`src/rtl/version_info_streamer.sv`:
```
// Build-identification streamer: emits a framed, checksummed record of version,
// BCD build timestamp and optional user bytes over an 8-bit valid/ready stream.
module version_info_streamer #(
    parameter logic [7:0]  C_MAJOR       = 8'd0,
    parameter logic [7:0]  C_MINOR       = 8'd0,
    parameter logic [7:0]  C_PATCH       = 8'd0,
    parameter logic [7:0]  C_BUILD       = 8'd0,
    parameter logic [15:0] C_YEAR        = 16'h2025,
    parameter logic [7:0]  C_MONTH       = 8'h01,
    parameter logic [7:0]  C_DAY         = 8'h01,
    parameter logic [7:0]  C_HOUR        = 8'h00,
    parameter logic [7:0]  C_MINUTE      = 8'h00,
    parameter logic [7:0]  C_SECOND      = 8'h00,
    parameter logic [7:0]  C_MAGIC       = 8'hA5,
    parameter int unsigned N_USER        = 0,
    parameter int unsigned C_AUTO_PERIOD = 0
) (
    input  logic                                 clk,
    input  logic                                 rst_n,
    input  logic                                 req,
    input  logic [((N_USER > 0) ? N_USER : 1)*8-1:0] user_data,
    output logic [7:0]                           m_data,
    output logic                                 m_valid,
    input  logic                                 m_ready,
    output logic                                 m_last,
    output logic                                 busy,
    output logic [15:0]                          frame_cnt
);

    localparam int unsigned UW        = ((N_USER > 0) ? N_USER : 1) * 8;
    localparam logic [4:0]  LP_LAST   = 5'(13 + N_USER);
    localparam logic [7:0]  LP_LEN    = 8'(11 + N_USER);
    localparam logic [31:0] LP_PERIOD = 32'(C_AUTO_PERIOD);

    typedef enum logic {
        S_IDLE,
        S_SEND
    } state_t;

    state_t        r_state;
    state_t        w_state_next;
    logic [4:0]    r_idx;
    logic [7:0]    r_sum;
    logic [UW-1:0] r_user;
    logic          r_pending;
    logic [31:0]   r_timer;
    logic [15:0]   r_frame_cnt;

    logic       w_auto_tick;
    logic       w_req_any;
    logic       w_accept;
    logic       w_is_last;
    logic       w_load;
    logic [7:0] w_byte;

    assign w_auto_tick = (LP_PERIOD != 32'd0) && (r_timer == LP_PERIOD - 32'd1);
    assign w_req_any   = req | w_auto_tick;
    assign w_is_last   = (r_idx == LP_LAST);
    assign w_accept    = (r_state == S_SEND) && m_ready;

    // User bytes leave from the top of a shift register, so MSB byte goes first.
    always_comb begin
        w_byte = 8'h00;
        case (r_idx)
            5'd0:    w_byte = C_MAGIC;
            5'd1:    w_byte = LP_LEN;
            5'd2:    w_byte = C_MAJOR;
            5'd3:    w_byte = C_MINOR;
            5'd4:    w_byte = C_PATCH;
            5'd5:    w_byte = C_BUILD;
            5'd6:    w_byte = C_YEAR[15:8];
            5'd7:    w_byte = C_YEAR[7:0];
            5'd8:    w_byte = C_MONTH;
            5'd9:    w_byte = C_DAY;
            5'd10:   w_byte = C_HOUR;
            5'd11:   w_byte = C_MINUTE;
            5'd12:   w_byte = C_SECOND;
            default: w_byte = w_is_last ? (8'h00 - r_sum) : r_user[UW-1 -: 8];
        endcase
    end

    always_ff @(posedge clk or negedge rst_n) begin
        if (!rst_n) r_state <= S_IDLE;
        else        r_state <= w_state_next;
    end

    always_comb begin
        w_state_next = r_state;
        w_load       = 1'b0;
        m_valid      = 1'b0;
        m_last       = 1'b0;
        busy         = 1'b0;
        m_data       = 8'h00;
        case (r_state)
            S_IDLE: begin
                if (w_req_any || r_pending) begin
                    w_state_next = S_SEND;
                    w_load       = 1'b1;
                end
            end
            S_SEND: begin
                m_valid = 1'b1;
                busy    = 1'b1;
                m_data  = w_byte;
                m_last  = w_is_last;
                // A request arriving with the CHK accept chains straight into the next frame.
                if (w_accept && w_is_last) begin
                    if (r_pending || w_req_any) w_load = 1'b1;
                    else                        w_state_next = S_IDLE;
                end
            end
            default: w_state_next = S_IDLE;
        endcase
    end

    always_ff @(posedge clk or negedge rst_n) begin
        if (!rst_n) begin
            r_idx     <= '0;
            r_sum     <= '0;
            r_user    <= '0;
            r_pending <= 1'b0;
        end else if (w_load) begin
            r_idx     <= '0;
            r_sum     <= '0;
            r_user    <= user_data;
            r_pending <= 1'b0;
        end else if (r_state == S_SEND) begin
            if (w_req_any) r_pending <= 1'b1;
            if (w_accept) begin
                r_idx <= r_idx + 5'd1;
                if (r_idx != 5'd0) r_sum <= r_sum + w_byte;
                if (r_idx >= 5'd13) r_user <= r_user << 8;
            end
        end
    end

    always_ff @(posedge clk or negedge rst_n) begin
        if (!rst_n)                     r_frame_cnt <= '0;
        else if (w_accept && w_is_last) r_frame_cnt <= r_frame_cnt + 16'd1;
    end

    always_ff @(posedge clk or negedge rst_n) begin
        if (!rst_n)                r_timer <= '0;
        else if (LP_PERIOD == 32'd0) r_timer <= '0;
        else if (w_auto_tick)      r_timer <= '0;
        else                       r_timer <= r_timer + 32'd1;
    end

    assign frame_cnt = r_frame_cnt;

endmodule

```
`config.mk`:
```
export PLATFORM = asap7
export DESIGN_NAME = version_info_streamer
export DESIGN_NICKNAME = d
export VERILOG_FILES = /design/src/rtl/version_info_streamer.sv
export SDC_FILE = /design/constraint.sdc
export NUM_CORES = 1
export LEC_CHECK = 0
export BUFFER_PORTS_ARGS = -buffer_cell BUFx2_ASAP7_75t_R
export CORE_MARGIN = 1
export CORE_UTILIZATION = 53
export CORNER = WC
export CTS_CLUSTER_SIZE = 14
export DETAILED_ROUTE_END_ITERATION = 10
export PLACE_DENSITY = 0.75
export SETUP_SLACK_MARGIN = 40.0
export SYNTH_ARGS = -nofsm -noshare
export SYNTH_HDL_FRONTEND = slang
export SYNTH_SLANG_ARGS = --single-unit
```
`constraint.sdc`:
```
# times in ps, capacitances in fF
create_clock -name clk -period 1290 [get_ports clk]
set_input_delay 129 -clock clk [delete_from_list [all_inputs] [get_ports clk]]
set_output_delay 129 -clock clk [all_outputs]
set_load 2 [all_outputs]
```
# Word level (Yosys, flattened, before mapping)
# Cells that the tools add are included.
# classes
n_addsub	4
order_cmp	1
eq_ne	13
muxes	24
bitwise	1
reduce_logical	16
# op_table
operator	count
8-bit two-way mux	10
8-bit one-hot mux with 6 select lines	1
5-bit by 4-bit == test with 1-bit output (second input constant)	6
5-bit by 3-bit == test with 1-bit output (second input constant)	4
16-bit by 1-bit adder with 16-bit output (second input constant)	1
5-bit two-way mux	3
5-bit by 2-bit == test with 1-bit output (second input constant)	2
2-bit nonzero test	5
8-bit adder	1
1-bit two-way mux	8
1-bit by 8-bit subtractor with 8-bit output (first input constant)	1
7-bit OR reduction	1
3-bit AND reduction	2
5-bit by 1-bit adder with 5-bit output (second input constant)	1
5-bit by 1-bit == test with 1-bit output (second input constant)	1
5-bit by 4-bit >= comparator with 1-bit output (second input constant)	1
5-bit logical NOT	1
5-bit nonzero test	1
1-bit one-hot mux with 2 select lines	2
2-bit AND reduction	2
1-bit logical AND	2
2-bit OR reduction	1
1-bit logical OR	1
1-bit NOT	1
# totals
regBits	39
input_bits	12
output_inout_bits	27

# Longest topological paths before layout
# Gate-level depths: netlist (run 1).
# logic_depth
depth_word	8
depth_mapped	15

# Worst setup path before layout (run 1)
# No wires, ideal clock.
# synth_timing
path_kind	register to register
startpoint	reg r_idx[0]
endpoint	reg r_sum[6]
t_arrival_ps	660.9
slack_ps	592.8
stages_incl_launch_ff	15
cell_sequence	DFFASRHQNx1 > BUFx2 > INVx1 > AND4x1 > BUFx2 > OAI21x1 > OA21x2 > INVx1 > FAx1 > OR2x2 > OA211x2 > OA31x2 > AO32x1 > OR3x1 > AOI21x1
# synth_via
elab_chain_cells	8
word_cells_on_any_way	31
# synth_lines
element	line_no	source
start: declaration	42	logic [4:0] r_idx;
start signal: assignment	130	r_idx <= r_idx + 5'd1;
5-bit by 4-bit == test with 1-bit output (tied with other cells)	64	case (r_idx)
7-bit OR reduction (no line) (tied with other cells)	n/a	
8-bit one-hot mux with 6 select lines	64	
8-bit adder	131	if (r_idx != 5'd0) r_sum <= r_sum + w_byte;
8-bit two-way mux	131	
8-bit two-way mux	129	if (w_accept) begin
8-bit two-way mux	127	end else if (r_state == S_SEND) begin
8-bit two-way mux	122	end else if (w_load) begin
end signal: assignment	131	
end: declaration	43	logic [7:0] r_sum;
# Parallel ways exist; a longest one is shown, timed or not. The select of a mux whose other input is x is not followed.
# A chain may end at the register's enable or synchronous reset.

# Worst setup path in the final report (run 1)
# layout_timing
startpoint	reg r_idx[3]
endpoint	reg r_frame_cnt[15], in the netlist frame_cnt[15]
# layout_via
elab_chain_cells	2
# layout_lines
element	line_no	source
5-bit by 4-bit == test with 1-bit output	58	assign w_is_last = (r_idx == LP_LAST);
1-bit logical AND	139	else if (w_accept && w_is_last) r_frame_cnt <= r_frame_cnt + 16'd1;
end signal: assignment	139	
end: declaration	47	logic [15:0] r_frame_cnt;
# No other way between the ends.

==> results of run 1 <==
==> power by group <==
part,leakage (nW),total (mW),switching [mW],internal (mW)
Clock,7.19,0.0132,0.00943,0.00373
Sequential,88.5,0.0490,0.0152,0.0337
Combinational,389,0.103,0.0479,0.0551
Total,484,0.166,0.0725,0.0926
==> area by class of cell <==
type | count | area, µm² | share of cell area (%)
well taps | 64 | 1.87 | 4.03
clock inverters | 2 | 0.160 | 0.347
flip-flops and latches | 39 | 14.8 | 31.9
tie cells | 39 | 1.71 | 3.69
inverters | 37 | 1.66 | 3.59
clock buffers | 5 | 0.365 | 0.788
repair buffers | 39 | 2.84 | 6.14
multi-input cells | 210 | 22.9 | 49.5
==> placed cells by master, fill, tap and decap left out, types with 7 or more instances in the layout <==
master / count
AND2x2: 23
AND3x1: 14
AO21x1: 21
AO32x1: 10
BUFx2: 44
DFFASRHQNx1: 39
INVx1: 35
NAND2x1: 16
NOR2x1: 16
OA211x2: 8
OA21x2: 8
OAI21x1: 12
OR2x2: 10
OR3x1: 15
OR4x1: 7
TIEHIx1: 39
XNOR2x2: 20
==> cells by family after synthesis <==
group | count (synthesis) | synth area share, %
fa+ha+maj | 1 | 0.492
buf+inv | 65 | 9.13
simple gates | 108 | 23.6
xor+xnor | 25 | 9.69
compound gates | 76 | 21.3
other cells | 1 | 0.105
flops | 39 | 35.6
==> worst paths after layout <==
| check | from | end | slack [ps] | cells past startpoint |
|---|---|---|---|---|
| setup / recovery | r_idx[3]$_DFFE_PN0P_ | frame_cnt[15]$_DFFE_PN0P_ | 470 | 10 |
| hold / removal | rst_n | r_sum[0]$_DFFE_PN0P_ | 44 | 1 |
| setup reg to reg | r_idx[3]$_DFFE_PN0P_ | frame_cnt[15]$_DFFE_PN0P_ | 470 | 10 |
| hold reg to reg | frame_cnt[15]$_DFFE_PN0P_ | frame_cnt[15]$_DFFE_PN0P_ | 101 | 2 |
| max in group asynchronous | rst_n | r_user[4]$_DFFE_PN0P_ | 1089 | 2 |
| min in group clk | user_data[7] | r_user[7]$_DFFE_PN0P_ | 72 | 2 |
==> metal layers <==
| metal | vias up | part of all wire, % | wire, µm |
|---|---|---|---|
| M7 | - | 0 | 0 |
| M6 | 0 | 0 | 0 |
| M5 | 0 | 2.4 | 18 |
| M4 | 19 | 10 | 77 |
| M3 | 148 | 49 | 360 |
| M2 | 1616 | 38 | 284 |
| M1 | 1124 | - | - |
==> state kept, by name (all words and copies together) (netlist names) <==
signal     cells
r_state        1
r_sum          8
frame_cnt     16
r_idx          5
r_pending      1
r_user         8
==> stage by stage <==
stage          worst slack [ps]  cell area, µm²  instances  power [mW]
4_1_cts                     474            46.3        435       0.166
5_1_grt                     453            46.3        435       0.173
2_1_floorplan               593            43.2        353       0.146
3_5_place_dp                482            45.8        428       0.153
3_3_place_gp                492            45.8        428       0.152
6_report                    470            46.3        435       0.166
==> metrics.txt, run 1 <==
M4 usage just over 3%; row count 32; slowest stage cell, crit path DFFASRHQNx1; dpl hpwl slightly below 600 µm; peak supply drop around 1100 µV; die width 10.8 µm; worst path cell trace OR2x2 -> OR4x1 -> OR2x2 -> OR3x1 -> OR2x2 -> OR3x1 -> OR3x1 -> OR4x1 -> OR3x1 -> XNOR2x1; num ports 39; ys async rst share 100%; GR Util All Layers 7.78%; first-pass GRT wire length 1.21 mm; CP most frequent cell OR3x1; PostCTS Resize Cnt 0; largest cells by area after synthesis DFFASRHQNx1, XNOR2x2, AND2x2, BUFx2, AO21x1; flops & latches, synth 39; CTS Buf Count 5; clock root buffer BUFx2; IO Port Bufs 38; Post-DRT Antenna Nets 0; Critical Path Max Stage Delay 170 ps; Clock Skews about 7.4 ps; M2 usage roughly 18%; CTS Buffer Depth 2; Synth warnings 1; crit path DAT 873 ps; via count about 2.9k; crit share post-route between 60% and 70%; gr ovfl total 0; Worst Tran Pin Value between 150 and 200 ps; Layout Area Growth over Synthesis 11.5%; vias in the first global route between 2k and 3k; Filler Cells Inserted around 440; Crit path max-delay family simple AND/OR/NAND/NOR gates; CP Max Fanout 12; CP Capture Type register; Critical Path Source Type register; Worst-path clk slew 57 ps; CTS tree done; Hold Worst Slack 44.0 ps; H-tree Lvls 2; hold-fix buffer count after cts 0; RSZ-0062 raised after global routing false; worst hold-check path type in -> async; core area ~76 µm²; Lkg Pwr 484 nW; GR M3 Demand/Resource roughly 15%; Max-Cap Viols 0; number of antenna diodes 0; Routed WL per cell roughly 1.7 µm; buffers and inverters on the worst path 0; top cell type's share of synthesized area a little over a third; Synth cell types 36; vias per inst around 6.7; Mapped Avg Cell Area 0.132 µm²; Slew headroom 43.4%; sequential element share of the synthesized area 35.6%; worst skew pair latency a little over 80 ps; DRC viols 0; final WL around 740 µm; first-pass iteration count of the detailed router 4; Post-synth top cells DFFASRHQNx1, INVx1, BUFx2; GPL Wtd Cong 0.560; Gate Count Post-Synth 315; Setup Buffers After CTS 0; # nets final 384; TNS Setup 0 ps; layout cell share with drive strength beyond 1 between 30% and 40%; Starting Density between 50 and 60%; area of the mapped netlist 41.5 µm²; Setup CP Type reg -> reg; initial DRC count 80; Finished Core Util 60.9%; outcome completed; largest net degree at the start of global routing 28; DIE AREA 118 µm²; final slew viol count 0; # setup viols final 0; Clock Sinks 39; worst endpoint required time roughly 1300 ps; most numerous cell in the Yosys netlist DFFASRHQNx1; Hold Vio Cnt, Final 0; FMAX around 1200 MHz; GR peak layer M2; largest area contributor in the netlist DFFASRHQNx1; ys flop type DFFASRHQNx1; die height about 11 µm; power per cell area 3580 mW/mm²; Final Critical Period between 800 and 900 ps
Power figures use the tool's default switching activity.
==> run 2: changes to the inputs <==
PLACE_DENSITY = 0.78   (was 0.75)
clock period = 680 ps   (was 1290 ps; I/O delays follow)
==> metrics.txt, run 2 (synthesis results as in run 1) <==
DRC viols 0 (unchanged); CP Max Fanout 5 (-7); row count 32 (unchanged); DIE AREA 118 µm² (unchanged); Setup CP Type reg -> reg; via count 3,111 (+7.0%); Post-DRT Antenna Nets 0 (unchanged); core area 76.0 µm² (unchanged); power per cell area 6960 mW/mm² (+95%); CP Capture Type register; crit path DAT 717 ps (-156 ps); GR Util All Layers 8.34% (+0.56 points); Comb power frac 68.5% (+6.0 points); final slew viol count 0 (unchanged); Layout Area Growth over Synthesis 19.9%; number of antenna diodes 0 (unchanged); Worst-path clk slew 65 ps (+9 ps); vias per inst 6.52 (-2.4%); Slew headroom 41.1% (-2.2 points); M2 WL 282 µm (-0.70%); Internal 0.199 mW (+120%); gr ovfl total 0 (unchanged); Critical Path Source Type register; # setup viols final 0 (unchanged); IO Port Bufs 38 (unchanged); first-pass GRT wire length 1.31 mm (+8.2%); # nets final 425 (+11%); worst endpoint required time 738 ps (-606 ps); Lkg Pwr 549 nW (+13%); largest net degree at the start of global routing 29 (+3.6%); CTS Buf Count 5 (unchanged); layout cell share with drive strength beyond 1 41.2% (+7.5 points); WL M3 405 µm (+13%); vias in the first global route 2,845 (+7.0%); sw power 0.147 mW (+100%); final WL 800 µm (+8.1%); clock network power share 8.9% (+1.0 points); RSZ-0062 raised after global routing true; Clock Skews 8.78 ps (+1.36 ps); die height 10.8 µm (unchanged); outcome completed; worst skew pair latency 83 ps (+3 ps); Hold Vio Cnt, Final 0 (unchanged); Finished Core Util 65.5% (+4.6 points); Sw Ratio 42.4% (-1.4 points); Worst Tran Pin Value 188 ps (+7.09 ps); crit share post-route 97.0% (+33 points); FMAX 1520 MHz (+24%); DR WL M4 96 µm (+25%); most common cell after layout, fill and taps aside BUFx2; die width 10.8 µm (unchanged); CTS Buffer Depth 2 (unchanged); worst hold-check path type in -> reg; Filler Cells Inserted 425 (-2.3%); first-pass iteration count of the detailed router 4 (unchanged); max reg flops 16 (unchanged); Seq pwr share 22.6% (-7.0 points); clock root buffer BUFx2; Max-Cap Viols 0 (unchanged); H-tree Lvls 2 (unchanged); Clock Sinks 39 (unchanged); initial DRC count 82 (+2.5%); Routed WL per cell 1.68 µm (-1.4%); TNS Setup 0 ps (unchanged); Starting Density 54.6% (unchanged); peak supply drop 1990 µV (+81%); num ports 39 (unchanged); CTS tree done; Final Critical Period 659 ps (-160 ps); GPL Wtd Cong 0.564 (+0.73%); dpl hpwl 609 µm (+4.8%); commonest cells after routing, fill and taps aside BUFx2, DFFASRHQNx1, TIEHIx1
## run 2: cell types whose count changed in the layout (fill, tap and decap cells not counted), moves of 2 or more
cell,change
INVx2,+2
INVx1,-2
BUFx3,+8
BUFx6f,+2
BUFx2,+31
## run 2: layout make-up
type                            count  area, µm²  area share, %
Multi-Input combinational cell    210       22.9           46.0
Sequential cell                    39       14.8           29.7
Timing Repair Buffer               80       6.09           12.2
Tap cell                           64       1.87           3.75
Tie cell                           39       1.71           3.43
Inverter                           37       1.69           3.40
Clock buffer                        6      0.539           1.08
Clock inverter                      2      0.190          0.381
## run 2: critical path: stages (launching register included)
cell and delay (ps):
DFFASRHQNx1 125, BUFx3 46, NOR2x1 19, AND4x1 56, OAI21x1 18, OA21x2 43
INVx2 16, FAx1 40, OR2x2 49, OA211x2 58, OA31x2 42, AO32x1 55
OR3x1 50, AOI21x1 19
## run 2: power groups by stage
stage                     Clock (mW)  Sequential, mW  Combinational [mW]
final                         0.0310          0.0783               0.237
after global routing          0.0328          0.0798               0.248
after CTS                     0.0313          0.0781               0.232
after detailed placement           0          0.0804               0.223
after global placement             0          0.0797               0.221
after floorplan                    0          0.0746               0.205
## run 2: routing by layer
layer	vias up	GRT usage [%]	share of wire (%)
M7	-	0	0
M6	0	0	0
M5	0	1.81	2.0
M4	18	3.28	12
M3	197	17.2	51
M2	1690	18.3	35
M1	1206	-	-
## run 2: worst paths after layout
check	start	end	slack, ps	cells past startpoint
max	r_idx[2]$_DFFE_PN0P_	r_sum[6]$_DFFE_PN0P_	21	13
min reg2reg	frame_cnt[15]$_DFFE_PN0P_	frame_cnt[15]$_DFFE_PN0P_	100	2
max reg2reg	r_idx[2]$_DFFE_PN0P_	r_sum[6]$_DFFE_PN0P_	21	13
min	user_data[3]	r_user[3]$_DFFE_PN0P_	6	2
min in group asynchronous	rst_n	r_sum[2]$_DFFE_PN0P_	16	3
max in group asynchronous	rst_n	frame_cnt[10]$_DFFE_PN0P_	514	4
## run 2: repair_timing
action,CTS,global route
endpoints found under the setup margin,8,8
hold buffers,3,0
pin swaps,10,7
setup buffers,13,3
endpoints found under the hold margin,11,0
gates resized for setup,4,2
## run 2: through the flow
stage / hold WS [ps] / std cells / worst slack [ps] / power [mW] / area, µm²
CTS: 4.44 / 474 / 24.8 / 0.341 / 49.5
detailed placement: 83.0 / 450 / 11.0 / 0.303 / 47.5
floorplan: 39.8 / 353 / 22.2 / 0.279 / 43.4
global placement: 83.3 / 450 / 20.3 / 0.301 / 47.5
finish: 5.64 / 477 / 20.5 / 0.347 / 49.8
global route: 1.14 / 477 / 5.15 / 0.360 / 49.8
==> run 3: changes to the inputs <==
MAX_ROUTING_LAYER = M5   (was not set)
clock period = 570 ps   (was 680 ps; I/O delays follow)
==> metrics.txt, run 3 (synthesis results as in run 1) <==
Clock Sinks 39 (unchanged); most common cell after layout, fill and taps aside BUFx2; Lkg Pwr 705 nW (+28%); Max-Cap Viols 0 (unchanged); # setup viols final 20 (+20); commonest cells after routing, fill and taps aside BUFx2, DFFASRHQNx1, TIEHIx1; Critical Path Source Type register; CP Max Fanout 5 (unchanged); Post-DRT Antenna Nets 0 (unchanged); final worst slack -83.6 ps (-104 ps); core area 76.0 µm² (unchanged); worst path cell trace BUFx3 -> NOR2x1 -> AND4x1 -> OAI21x1 -> OA21x2 -> INVx2 -> FAx1 -> OR2x2 -> OA211x2 -> OA31x2 -> AO32x1 -> OR3x1 -> AOI21x1; final WL 893 µm (+12%); via count 3,428 (+10%); Clock Skews 9.33 ps (+0.550 ps); vias per inst 6.30 (-3.4%); power per cell area 8680 mW/mm² (+25%); row count 32 (unchanged); GPL Wtd Cong 0.641 (+14%); Critical Path Max Stage Delay 113 ps (-11 ps); final slew viol count 0 (unchanged); peak supply drop 2940 µV (+48%); first-pass GRT wire length 1.46 mm (+11%); die width 10.8 µm (unchanged); num ports 39 (unchanged); Layout Area Growth over Synthesis 36.1%; GR Util All Layers 12.1% (+3.8 points); number of antenna diodes 0 (unchanged); crit share post-route 115% (+18 points); M4 usage 2.17% (-1.1 points); dpl hpwl 670 µm (+10%); FF/Latch Area 14.8 µm² (unchanged); initial DRC count 72 (-12%); Cell Area, Placed 50.6 µm² (+6.5%); layout cell share with drive strength beyond 1 50.2% (+9.0 points); Slew headroom 44.5% (+3.4 points); crit path DAT 710 ps (-8 ps); worst skew pair latency 83 ps (about the same); Hold Worst Slack 13.4 ps (+7.76 ps); Post-Place Cells 491 (+9.1%); Worst Tran Pin Value 178 ps (-10.8 ps); Hold Vio Cnt, Final 0 (unchanged); Routed WL per cell 1.64 µm (-2.1%); CTS tree done; FMAX 1530 MHz (+0.90%); die height 10.8 µm (unchanged); Filler Cells Inserted 343 (-19%); # nets final 492 (+16%); Layout Cells excl Fill 544 (+14%); max reg flops 16 (unchanged); IO Port Bufs 38 (unchanged); buffers and inverters on the worst path 2 (unchanged); GR M3 Demand/Resource 20.4% (+3.2 points); DIE AREA 118 µm² (unchanged); Design Area, Final 56.5 µm² (+13%); vias in the first global route 3,272 (+15%); GR peak layer M2; slowest stage cell, crit path DFFASRHQNx1; DRC viols 0 (unchanged); Worst-path clk slew 65 ps (about the same); Starting Density 54.6% (unchanged); clock root buffer BUFx2; failing checks setup timing; Final Critical Period 654 ps (-5.91 ps); largest net degree at the start of global routing 28 (-3.4%); Multi-input gate area 23.4 µm² (+2.4%); outcome finished, violations left; Crit path max-delay family compound AO/OA/AOI/OAI gates; H-tree Lvls 2 (unchanged); Setup CP Type reg -> reg; M2 usage 20.7% (+2.4 points); CTS Buf Count 5 (unchanged); gr ovfl total 0 (unchanged); worst hold-check path type in -> async; CTS Buffer Depth 2 (unchanged); CP Capture Type register; worst endpoint required time 626 ps (-112 ps); first-pass iteration count of the detailed router 4 (unchanged); RSZ-0062 raised after global routing true
## run 3: per-stage QoR
stage	TNS, ps	total power, mW	utilization, %	setup slack [ps]
after global routing	-1333	0.507	74.3	-101
after detailed placement	-599	0.395	66.5	-78.8
after CTS	-853	0.474	73.0	-73.5
after floorplan	-548	0.334	-	-87.8
after global placement	-524	0.390	66.5	-69.0
final	-1012	0.490	74.3	-83.6
## run 3: worst register-to-register path, stage delays in order (launching register included)
cell and delay [ps]:
DFFASRHQNx1 113, BUFx3 46, NOR2x1 23, AND4x1 59
OAI21x1 20, OA21x2 42, INVx2 16, FAx1 39
OR2x2 47, OA211x2 58, OA31x2 42, AO32x1 55
OR3x1 49, AOI21x1 18
## run 3: path summary, 6_finish.rpt
check,from,depth (start not counted),end,slack [ps]
min,rst_n,2,r_sum[0]$_DFFE_PN0P_,13
max reg2reg,r_idx[3]$_DFFE_PN0P_,13,r_sum[6]$_DFFE_PN0P_,-84
max,r_idx[3]$_DFFE_PN0P_,13,r_sum[6]$_DFFE_PN0P_,-84
min reg2reg,frame_cnt[15]$_DFFE_PN0P_,2,frame_cnt[15]$_DFFE_PN0P_,98
min in group clk,user_data[7],3,r_user[7]$_DFFE_PN0P_,23
max in group asynchronous,rst_n,3,r_user[0]$_DFFE_PN0P_,407
## run 3: final cells by class
type	instances	share of cell area, %
inverters	37	2.99
multi-input cells	210	41.5
well taps	64	3.30
clock inverters	2	0.310
tie cells	39	3.02
clock buffers	6	1.01
repair buffers	147	21.7
flip-flops and latches	39	26.2
## run 3: power breakdown
group	total (mW)	switching (mW)	internal, mW	leakage (nW)
sequential	0.0905	0.0141	0.0763	88.5
combinational	0.362	0.159	0.202	605
clock	0.0376	0.0233	0.0144	11.8
## run 3: routing by layer
layer	up-vias	wire length (µm)
M1	1339	-
M2	1856	317
M3	206	468
M4	27	88
M5	0	18
M6	0	0
M7	-	0
## run 3: what timing repair did
action | in CTS | in global routing
hold buffers | 9 | 0
endpoints found under the hold margin | 22 | 0
pin swaps | 18 | 17
resized for setup | 49 | 11
setup buffers | 27 | 9
endpoints found under the setup margin | 30 | 30
